[config.mk]
export PLATFORM = asap7
export DESIGN_NAME = uart_frame_check
export DESIGN_NICKNAME = d
export VERILOG_FILES = /design/src/rtl/uart_frame_check.sv
export SDC_FILE = /design/constraint.sdc
export NUM_CORES = 1
export LEC_CHECK = 0
export BUFFER_PORTS_ARGS = -buffer_cell BUFx4_ASAP7_75t_R
export CORE_UTILIZATION = 57
export CORNER = BC
export DETAILED_ROUTE_END_ITERATION = 7
export PLACE_DENSITY = 0.81
export SLEW_MARGIN = 0
export SYNTH_ARGS = -nofsm -noshare
export SYNTH_HDL_FRONTEND = slang
export SYNTH_SLANG_ARGS = --single-unit
[constraint.sdc]
# times in ps, capacitances in fF
create_clock -name CLK -period 290 [get_ports CLK]
set_clock_uncertainty 10 [all_clocks]
set_input_delay 29 -clock CLK [delete_from_list [all_inputs] [get_ports CLK]]
set_output_delay 29 -clock CLK [all_outputs]
set_load 1 [all_outputs]
[src/rtl/uart_frame_check.sv]
// ---------------------------------------------------------------------------
// uart_frame_check
//
// Purpose:
//   Back end of a UART receiver. Once the front end confirms a start bit and
//   delivers majority-voted bits one strobe at a time, this block assembles
//   the data bits and checks the optional parity bit and the one or two stop
//   bits. It then publishes the completed frame together with its error
//   flags, and keeps saturating counts of parity and stop errors.
//
// Parameters:
//   DATA_W      data bits per frame (5..9)
//   CNT_W       width of each error counter
//
// Ports:
//   CLK         clock, all state changes on its rising edge
//   RST         synchronous active-high reset, overrides every other input
//   start_det   start bit confirmed; begins (or restarts) a frame
//   bit_valid   one-cycle strobe, sampled_bit holds the next frame bit
//   sampled_bit majority-voted line value
//   PAR_EN      parity bit present (latched at frame start)
//   PAR_TYP     00 even, 01 odd, 10 mark, 11 space (latched at frame start)
//   STOP2       two stop bits when 1 (latched at frame start)
//   clr_cnt     clears both error counters, wins over an increment
//   P_DATA      data of the last completed frame (first line bit in LSB)
//   data_valid  one-cycle pulse per completed frame
//   par_err     parity error of the last completed frame
//   stp_err     stop error of the last completed frame
//   par_err_cnt saturating count of parity errors
//   stp_err_cnt saturating count of stop errors
//   busy        high whenever a frame is in progress
// ---------------------------------------------------------------------------
module uart_frame_check #(
    parameter int DATA_W = 8,
    parameter int CNT_W  = 8
) (
    input  logic              CLK,
    input  logic              RST,
    input  logic              start_det,
    input  logic              bit_valid,
    input  logic              sampled_bit,
    input  logic              PAR_EN,
    input  logic [1:0]        PAR_TYP,
    input  logic              STOP2,
    input  logic              clr_cnt,
    output logic [DATA_W-1:0] P_DATA,
    output logic              data_valid,
    output logic              par_err,
    output logic              stp_err,
    output logic [CNT_W-1:0]  par_err_cnt,
    output logic [CNT_W-1:0]  stp_err_cnt,
    output logic              busy
);

    // The bit counter only has to reach DATA_W-1; the value it wraps to after
    // the last data bit is never looked at because the FSM has left DATA.
    localparam int               BC_W     = (DATA_W > 1) ? $clog2(DATA_W) : 1;
    localparam logic [BC_W-1:0]  LAST_BIT = BC_W'(DATA_W - 1);
    localparam logic [CNT_W-1:0] CNT_MAX  = {CNT_W{1'b1}};

    typedef enum logic [2:0] {
        S_IDLE,
        S_DATA,
        S_PARITY,
        S_STOP1,
        S_STOP2
    } state_e;

    state_e              state_q,     state_d;
    logic [DATA_W-1:0]   shiftReg_q,  shiftReg_d;
    logic [BC_W-1:0]     bitCnt_q,    bitCnt_d;
    logic                runPar_q,    runPar_d;
    logic                cfgParEn_q,  cfgParEn_d;
    logic [1:0]          cfgParTyp_q, cfgParTyp_d;
    logic                cfgStop2_q,  cfgStop2_d;
    logic                parFlag_q,   parFlag_d;
    logic                stopBad_q,   stopBad_d;
    logic [DATA_W-1:0]   pData_q,     pData_d;
    logic                dataValid_q, dataValid_d;
    logic                parErr_q,    parErr_d;
    logic                stpErr_q,    stpErr_d;
    logic [CNT_W-1:0]    parErrCnt_q, parErrCnt_d;
    logic [CNT_W-1:0]    stpErrCnt_q, stpErrCnt_d;

    logic                expParity;
    logic                frameDone;

    // Expected value of the parity bit, derived only from the configuration
    // captured at frame start so that mid-frame changes to PAR_TYP are inert.
    always_comb begin
        expParity = 1'b0;
        case (cfgParTyp_q)
            2'b00:   expParity = runPar_q;
            2'b01:   expParity = ~runPar_q;
            2'b10:   expParity = 1'b1;
            default: expParity = 1'b0;
        endcase
    end

    // Next-state and datapath logic.
    // start_det has priority over bit_valid in every state: it both starts a
    // frame from IDLE and aborts a partial frame, and a bit strobe arriving in
    // the same cycle is dropped. Without a strobe nothing in the frame moves.
    // frameDone marks the cycle whose final stop-bit strobe closes the frame;
    // the published outputs below are loaded on that same edge, so they become
    // visible one cycle after the strobe.
    always_comb begin
        state_d     = state_q;
        shiftReg_d  = shiftReg_q;
        bitCnt_d    = bitCnt_q;
        runPar_d    = runPar_q;
        cfgParEn_d  = cfgParEn_q;
        cfgParTyp_d = cfgParTyp_q;
        cfgStop2_d  = cfgStop2_q;
        parFlag_d   = parFlag_q;
        stopBad_d   = stopBad_q;
        frameDone   = 1'b0;

        if (start_det) begin
            state_d     = S_DATA;
            shiftReg_d  = '0;
            bitCnt_d    = '0;
            runPar_d    = 1'b0;
            parFlag_d   = 1'b0;
            stopBad_d   = 1'b0;
            cfgParEn_d  = PAR_EN;
            cfgParTyp_d = PAR_TYP;
            cfgStop2_d  = STOP2;
        end else if (bit_valid) begin
            case (state_q)
                S_DATA: begin
                    // Line is LSB first, so each new bit enters at the MSB
                    // and the first bit ends up in bit 0.
                    shiftReg_d = {sampled_bit, shiftReg_q[DATA_W-1:1]};
                    runPar_d   = runPar_q ^ sampled_bit;
                    bitCnt_d   = bitCnt_q + 1'b1;
                    if (bitCnt_q == LAST_BIT) begin
                        state_d = cfgParEn_q ? S_PARITY : S_STOP1;
                    end
                end
                S_PARITY: begin
                    parFlag_d = (sampled_bit != expParity);
                    state_d   = S_STOP1;
                end
                S_STOP1: begin
                    stopBad_d = ~sampled_bit;
                    if (cfgStop2_q) begin
                        state_d = S_STOP2;
                    end else begin
                        state_d   = S_IDLE;
                        frameDone = 1'b1;
                    end
                end
                S_STOP2: begin
                    // A bad first stop bit is remembered, but the second one
                    // is still consumed before the frame closes.
                    stopBad_d = stopBad_q | ~sampled_bit;
                    state_d   = S_IDLE;
                    frameDone = 1'b1;
                end
                default: begin
                    state_d = state_q;
                end
            endcase
        end
    end

    // Published results and error counters.
    // The frame outputs only change on completion and hold otherwise. The
    // parity flag is masked when parity was disabled for the frame so a stale
    // flag can never leak out. The counters saturate, and a clear request
    // beats a simultaneous increment.
    always_comb begin
        pData_d     = pData_q;
        dataValid_d = frameDone;
        parErr_d    = parErr_q;
        stpErr_d    = stpErr_q;
        parErrCnt_d = parErrCnt_q;
        stpErrCnt_d = stpErrCnt_q;

        if (frameDone) begin
            pData_d  = shiftReg_q;
            parErr_d = parFlag_q & cfgParEn_q;
            stpErr_d = stopBad_d;
        end

        if (clr_cnt) begin
            parErrCnt_d = '0;
            stpErrCnt_d = '0;
        end else if (frameDone) begin
            if (parErr_d && (parErrCnt_q != CNT_MAX)) begin
                parErrCnt_d = parErrCnt_q + 1'b1;
            end
            if (stpErr_d && (stpErrCnt_q != CNT_MAX)) begin
                stpErrCnt_d = stpErrCnt_q + 1'b1;
            end
        end
    end

    // State register. Reset is synchronous and beats start_det, bit_valid and
    // clr_cnt, so a frame interrupted by reset is simply thrown away,
    // including one whose final stop bit arrives in the reset cycle.
    always_ff @(posedge CLK) begin
        if (RST) begin
            state_q     <= S_IDLE;
            shiftReg_q  <= '0;
            bitCnt_q    <= '0;
            runPar_q    <= 1'b0;
            cfgParEn_q  <= 1'b0;
            cfgParTyp_q <= 2'b00;
            cfgStop2_q  <= 1'b0;
            parFlag_q   <= 1'b0;
            stopBad_q   <= 1'b0;
            pData_q     <= '0;
            dataValid_q <= 1'b0;
            parErr_q    <= 1'b0;
            stpErr_q    <= 1'b0;
            parErrCnt_q <= '0;
            stpErrCnt_q <= '0;
        end else begin
            state_q     <= state_d;
            shiftReg_q  <= shiftReg_d;
            bitCnt_q    <= bitCnt_d;
            runPar_q    <= runPar_d;
            cfgParEn_q  <= cfgParEn_d;
            cfgParTyp_q <= cfgParTyp_d;
            cfgStop2_q  <= cfgStop2_d;
            parFlag_q   <= parFlag_d;
            stopBad_q   <= stopBad_d;
            pData_q     <= pData_d;
            dataValid_q <= dataValid_d;
            parErr_q    <= parErr_d;
            stpErr_q    <= stpErr_d;
            parErrCnt_q <= parErrCnt_d;
            stpErrCnt_q <= stpErrCnt_d;
        end
    end

    assign P_DATA      = pData_q;
    assign data_valid  = dataValid_q;
    assign par_err     = parErr_q;
    assign stp_err     = stpErr_q;
    assign par_err_cnt = parErrCnt_q;
    assign stp_err_cnt = stpErrCnt_q;
    assign busy        = (state_q != S_IDLE);

endmodule

==> results of run 1 <==
==> logic make-up after synthesis <==
kind of cell	Yosys count	synth area share, %
XOR/XNOR	3	1.51
AO/OA/AOI/OAI	58	19.9
flip-flops	48	42.6
AND/OR/NAND/NOR	91	26.2
buffers and inverters	60	9.81
==> per-layer routing <==
metal	track usage, %	wire (um)
M7	0	0
M6	0	0
M5	2.33	13
M4	3.06	48
M3	15.0	267
M2	17.0	214
==> power breakdown <==
group / internal [mW] / total, mW / switching [mW]
Combinational: 0.0162 / 0.0317 / 0.0155
Clock: 0.124 / 0.211 / 0.0871
Sequential: 0.252 / 0.256 / 0.00427
==> final cells by class <==
class                   instances  share of cell area [%]
clock buffers                   8                    3.46
inverters                      48                    5.43
flip-flops and latches         48                    35.7
repair buffers                 47                    11.6
well taps                      54                    4.02
multi-input cells             152                    39.8
==> flip-flops by register name (all words and copies together) (netlist names) <==
| name | flops |
|---|---|
| cfgParEn_q | 1 |
| stopBad_q | 1 |
| cfgParTyp_q | 2 |
| bitCnt_q | 3 |
| par_err | 1 |
| cfgStop2_q | 1 |
| stp_err_cnt | 8 |
| P_DATA | 8 |
| stp_err | 1 |
| par_err_cnt | 8 |
| runPar_q | 1 |
| shiftReg_q | 8 |
| state_q | 3 |
| parFlag_q | 1 |
| data_valid | 1 |
==> worst max-delay path, cell delays in order (launching register included) <==
cell and delay, ps:
DFFHQNx1 58, OR5x1 43, OR4x1 31, AND2x2 17, OA211x2 31, AO21x1 18, AOI21x1 9
==> stage by stage <==
stage	setup slack (ps)	std cells	util, %	area (um^2)
after floorplan	76.6	260	-	32.8
after detailed placement	68.1	341	67.6	37.3
after global routing	58.6	357	71.1	39.2
final	65.0	357	71.1	39.2
after global placement	68.4	341	67.6	37.3
after CTS	66.5	355	70.9	39.1
==> cell usage after synthesis (all sizes together) <==
| library cell | count | area [um^2] |
|---|---|---|
| OA21 | 12 | 1.22 |
| XNOR2 | 2 | 0.335 |
| OR5 | 5 | 0.598 |
| BUF | 12 | 1.09 |
| OA211 | 26 | 3.03 |
| NAND2 | 25 | 2.19 |
| NOR2 | 11 | 0.962 |
| AOI21 | 5 | 0.583 |
| OR4 | 7 | 0.729 |
| AND3 | 13 | 1.18 |
| OAI21 | 7 | 0.816 |
| INV | 48 | 2.13 |
| XOR2 | 1 | 0.160 |
| AND2 | 6 | 0.583 |
| OR3 | 11 | 0.962 |
| AOI211 | 2 | 0.350 |
| DFFHQN | 48 | 14.0 |
| AO21 | 6 | 0.525 |
| AND4 | 6 | 0.627 |
| NOR3 | 2 | 0.321 |
| OR2 | 5 | 0.437 |
==> repair_timing <==
action | 4_1_cts | 5_1_grt
hold endpoints to repair | 6 | 2
hold buffers | 6 | 2
setup buffers | 0 | 0
endpoints found under the setup margin | 0 | 0
==> cell usage in the layout, fill, tap and decap left out, drive strengths merged <==
master  count
NOR2       11
AOI21       5
OR5         5
AND2        6
AO21        6
OR4         7
XOR2        1
BUF        55
OR2         5
AOI211      2
NOR3        2
XNOR2       2
OR3        11
INV        48
DFFHQN     48
AND3       13
OA21       12
OAI21       7
NAND2      25
AND4        6
OA211      26
==> final timing paths <==
| path | startpoint | cells after the start | end | slack, ps |
|---|---|---|---|---|
| setup / recovery | stp_err_cnt[1]$_SDFFE_PP0P_ | 6 | stp_err_cnt[1]$_SDFFE_PP0P_ | 65 |
| hold / removal | sampled_bit | 3 | runPar_q$_SDFFE_PP0P_ | 2 |
| setup reg to reg | stp_err_cnt[1]$_SDFFE_PP0P_ | 6 | stp_err_cnt[1]$_SDFFE_PP0P_ | 65 |
| hold reg to reg | stp_err_cnt[1]$_SDFFE_PP0P_ | 1 | stp_err_cnt[1]$_SDFFE_PP0P_ | 39 |
==> out/qor.yml, run 1 <==
placement:
  portBuffers: 37
  dp_hpwl_um: 395
  gp_congestion: 0.559
floorplanning:
  core-area_um2: 55.1
  dieArea_um2: 91.9
  io_pins: 38
  die_w_um: 9.59
  die_h_um: 9.59
  rows: 27
  start_util_pct: 59.6
sta:
  slew_violations: 0
  whs_ps: 2.02
  tightest_slew_ps: 73.9
  rsz0062_at_grt: "no"
  min_period_over_period_pct: 77.6
  fmax_mhz: 4440
  fin_setup_tns_ps: 0
  slew_headroom_pct: 76.9
  setup_viol: 0
  final_hold_viol_count: 0
  period_minus_slack_ps: 225
power_and_ir_drop:
  cellLeakagePower_nw: 25.7
  p_per_area_nw_per_um2: 12700
  ir_worst_vdd_v: 0.00515
  power_mw: 0.499
setup_path:
  cp_max_fo: 7
  worstSetupPathType: "reg2reg"
  crit_required_ps: 315
  critPathLaunchType: "flop"
  cp-end-kind: "flop"
  cp.arrival_ps: 250
logic_synthesis:
  ys_seq_area_share_pct: 42.6
  synth_fp_nets: 270
  ys_ff_latch: 48
  synth_area_per_cell_um2: 0.126
  synthDistinctLibCells: 31
  netlist_area_um2: 32.8
  synth_cells: 260
  yosysWarnings: 1
status:
  status: "finished, final reports clean"
global_route:
  grt_max_degree: 20
  grt_pass1_vias: 2098
  grt_usage_pct: 7.65
  overflow: 0
  grt_first_pass_wirelength_um: 902
clocking:
  cts_resized: 0
  clk_path_buf_depth: 2
  clock_latency_ps: 43
  clkTransAtPathRegs_ps: 34
  cts-htree-levels: 2
  clock_sinks: 48
  clockRootBuffer: "BUFx2"
  cts_buffers: 5
  tritoncts: "done"
route:
  via_per_inst: 6.53
  dr.pass1.iters: 3
  final_antenna_net_count: 0
  vias: 2331
  wire_per_inst_um: 1.52
  drt_iter0_drc: 72
  drcViolationCount: 0
  wirelength_um: 543
final_layout:
  regArea_um2: 14.0
  areaGrowthSynthToFinish_pct: 19.4
  fillers: 307
  fin_nets: 312
  layout-drive-gt1-share_pct: 37.6
  diodes: 0
  multi_input_comb_area_um2: 15.6
flow_run:
  cap_violations: 0
min_path:
  hp-class: "in2reg"
No activity file was read; power rests on OpenSTA's default activity.
==> inputs of run 2 (changes only) <==
ABC_AREA = 1   (was default)
CORE_UTILIZATION = 52   (was 57)
PLACE_DENSITY = 0.77   (was 0.81)
clock period = 190 ps   (was 290 ps; I/O delays follow)
==> out/qor.yml, run 2 <==
final_layout:
  layout_common_cells: "DFFHQNx1 (46), INVx1 (45), BUFx4 (37)"
  areaGrowthSynthToFinish_pct: 29.2
  fin_nets: 384
  fillers: 371
  finalNonFillerCells: 437
  layout-drive-gt1-share_pct: 44.0
  post-route-util_pct: 68.9
  final_common_cell: "DFFHQNx1"
  diodes: 0
  stdcell_area_um2: 49.2
  multi_input_comb_area_um2: 21.4
  regArea_um2: 14.0
route:
  vias: 2690
  final_antenna_net_count: 0
  wl_m2_um: 272
  via_per_inst: 6.16
  wl_m4_um: 46
  dr.pass1.iters: 4
  wire_per_inst_um: 1.55
  dr_wl_m3_um: 341
  drt_iter0_drc: 32
  wirelength_um: 679
  drcViolationCount: 0
sta:
  min_period_over_period_pct: 103
  period_minus_slack_ps: 195
  slew_headroom_pct: 79.8
  fmax_mhz: 5120
  setup_viol: 18
  final_hold_viol_count: 0
  whs_ps: 0.543
  tightest_slew_ps: 64.7
  setup_ws_ps: -5.23
  rsz0062_at_grt: "yes"
  slew_violations: 0
logic_synthesis:
  synthDistinctLibCells: 27
  yosysMostFrequentCell: "DFFHQNx1"
  ys_seq_area_share_pct: 36.7
  ys_ff_latch: 48
  synth_cells: 285
  synth-main-ff-cell: "DFFHQNx1"
  netlist_area_um2: 38.1
  yosys-top-cells-area: "DFFHQNx1 (37%), AOI21x1 (8.3%), NAND3x1 (6.7%), OA21x2 (6.7%), OAI21x1 (6.4%)"
  synth_fp_nets: 295
  synth_top_cell_area_share_pct: 36.7
  ys_async_sr_fraction_pct: 0
  synth_area_per_cell_um2: 0.134
  synth_top_area_cell: "DFFHQNx1"
  synth_common_cells: "DFFHQNx1 (48), INVx1 (46), AOI21x1 (27)"
  yosysWarnings: 1
global_route:
  grt_first_pass_wirelength_um: 1130
  overflow: 0
  grt_usage_pct: 7.64
  grt_max_degree: 17
  grt_pass1_vias: 2547
floorplanning:
  die_h_um: 10.6
  rows: 31
  die_w_um: 10.6
  start_util_pct: 53.4
  dieArea_um2: 112
  io_pins: 38
  core-area_um2: 71.4
setup_path:
  worstSetupPathType: "reg2reg"
  crit_required_ps: 222
  cp.arrival_ps: 227
  critPathLaunchType: "flop"
  cp_max_fo: 8
  cp-end-kind: "flop"
power_and_ir_drop:
  power_switching_mw: 0.177
  switching_share_pct: 25.0
  cellLeakagePower_nw: 34.4
  p_per_area_nw_per_um2: 14400
  internal_power_mw: 0.531
  ir_worst_vdd_v: 0.00644
  power_mw: 0.709
  clkPwrFrac_pct: 35.8
  power_frac_comb_pct: 9.4
  pwr-share-seq_pct: 54.8
clocking:
  clockRootBuffer: "BUFx2"
  clk_path_buf_depth: 2
  cts-htree-levels: 2
  clkTransAtPathRegs_ps: 35
  clock_sinks: 48
  tritoncts: "done"
  cts_buffers: 5
  clock_latency_ps: 43
min_path:
  hp-class: "in2reg"
flow_run:
  cap_violations: 0
placement:
  dp_hpwl_um: 492
  portBuffers: 37
  dpl_cell_area_um2: 45.7
  placed_cells: 404
  gp_congestion: 0.531
status:
  status: "complete, but fails checks"
  violations: "setup timing"
[run 2: changes by cell type in the layout (fill, tap and decap cells not counted), moves of 11 or more]
cell	previous run	this run
OA21x2	12	25
BUFx3	2	29
OR3x1	11	0
AOI21x1	5	27
NAND3x1	0	16
OAI21x1	7	21
OA211x2	26	3
[run 2: power groups by stage]
stage	sequential, mW	clock (mW)	combinational [mW]
final	0.388	0.254	0.0666
after global routing	0.389	0.263	0.0691
after CTS	0.388	0.256	0.0636
after detailed placement	0.403	0	0.0564
after global placement	0.403	0	0.0560
after floorplan	0.402	0	0.0393
[run 2: cells by family after synthesis]
group,share of synthesized area (%)
buffers and inverters,7.88
AO/OA/AOI/OAI,25.6
XOR/XNOR,4.63
AND/OR/NAND/NOR,25.2
flip-flops,36.7
[run 2: layout make-up]
class,count,area share [%]
inverter,49,4.59
sequential,48,28.5
timing repair buffer,90,17.7
tap,62,3.67
clock inverter,2,0.385
multi-input combinational,180,43.5
clock buffer,6,1.63
[run 2: what timing repair did]
| action | CTS | global route |
|---|---|---|
| setup buffers | 6 | 5 |
| pin swaps | 21 | 20 |
| hold endpoints to repair | 13 | 0 |
| setup endpoints to repair | 24 | 37 |
| hold buffers | 14 | 0 |
| resized for setup | 5 | 9 |
[run 2: through the flow]
stage	setup slack, ps	TNS (ps)
floorplan	-12.8	-177
CTS	-4.06	-53.9
global placement	-1.66	-8.33
finish	-5.23	-71.3
detailed placement	-3.48	-58.3
global route	-10.1	-191
[run 2: worst max-delay path, cell delays in order, from the launching register on]
cell	delay, ps
DFFHQNx1	44
BUFx6f	16
NOR2x1	11
NAND2x1	13
BUFx3	18
AOI21x1	9
NOR2x1	14
NOR2x2	21
NAND3x1	23
AOI21x1	10
[run 2: worst paths after layout]
| kind | to | slack (ps) | depth (start not counted) | startpoint |
|---|---|---|---|---|
| worst max register to register | stp_err_cnt[3]$_SDFFE_PP0P_ | -5 | 9 | state_q[0]$_SDFFE_PP0P_ |
| worst min-delay path | cfgParTyp_q[1]$_SDFFE_PP0P_ | 0.5 | 3 | PAR_TYP[1] |
| worst min register to register | P_DATA[0]$_SDFFE_PP0P_ | 28 | 1 | shiftReg_q[0]$_SDFFE_PP0P_ |
| worst max-delay path | stp_err_cnt[3]$_SDFFE_PP0P_ | -5 | 9 | state_q[0]$_SDFFE_PP0P_ |
[run 2: metal layers]
layer,track usage (%),share of wire (%),vias to the layer above
M1,-,-,1095
M2,17.8,40,1455
M3,15.2,50,112
M4,2.15,6.8,28
M5,1.94,2.8,0
M6,0,0,0
M7,0,0,-
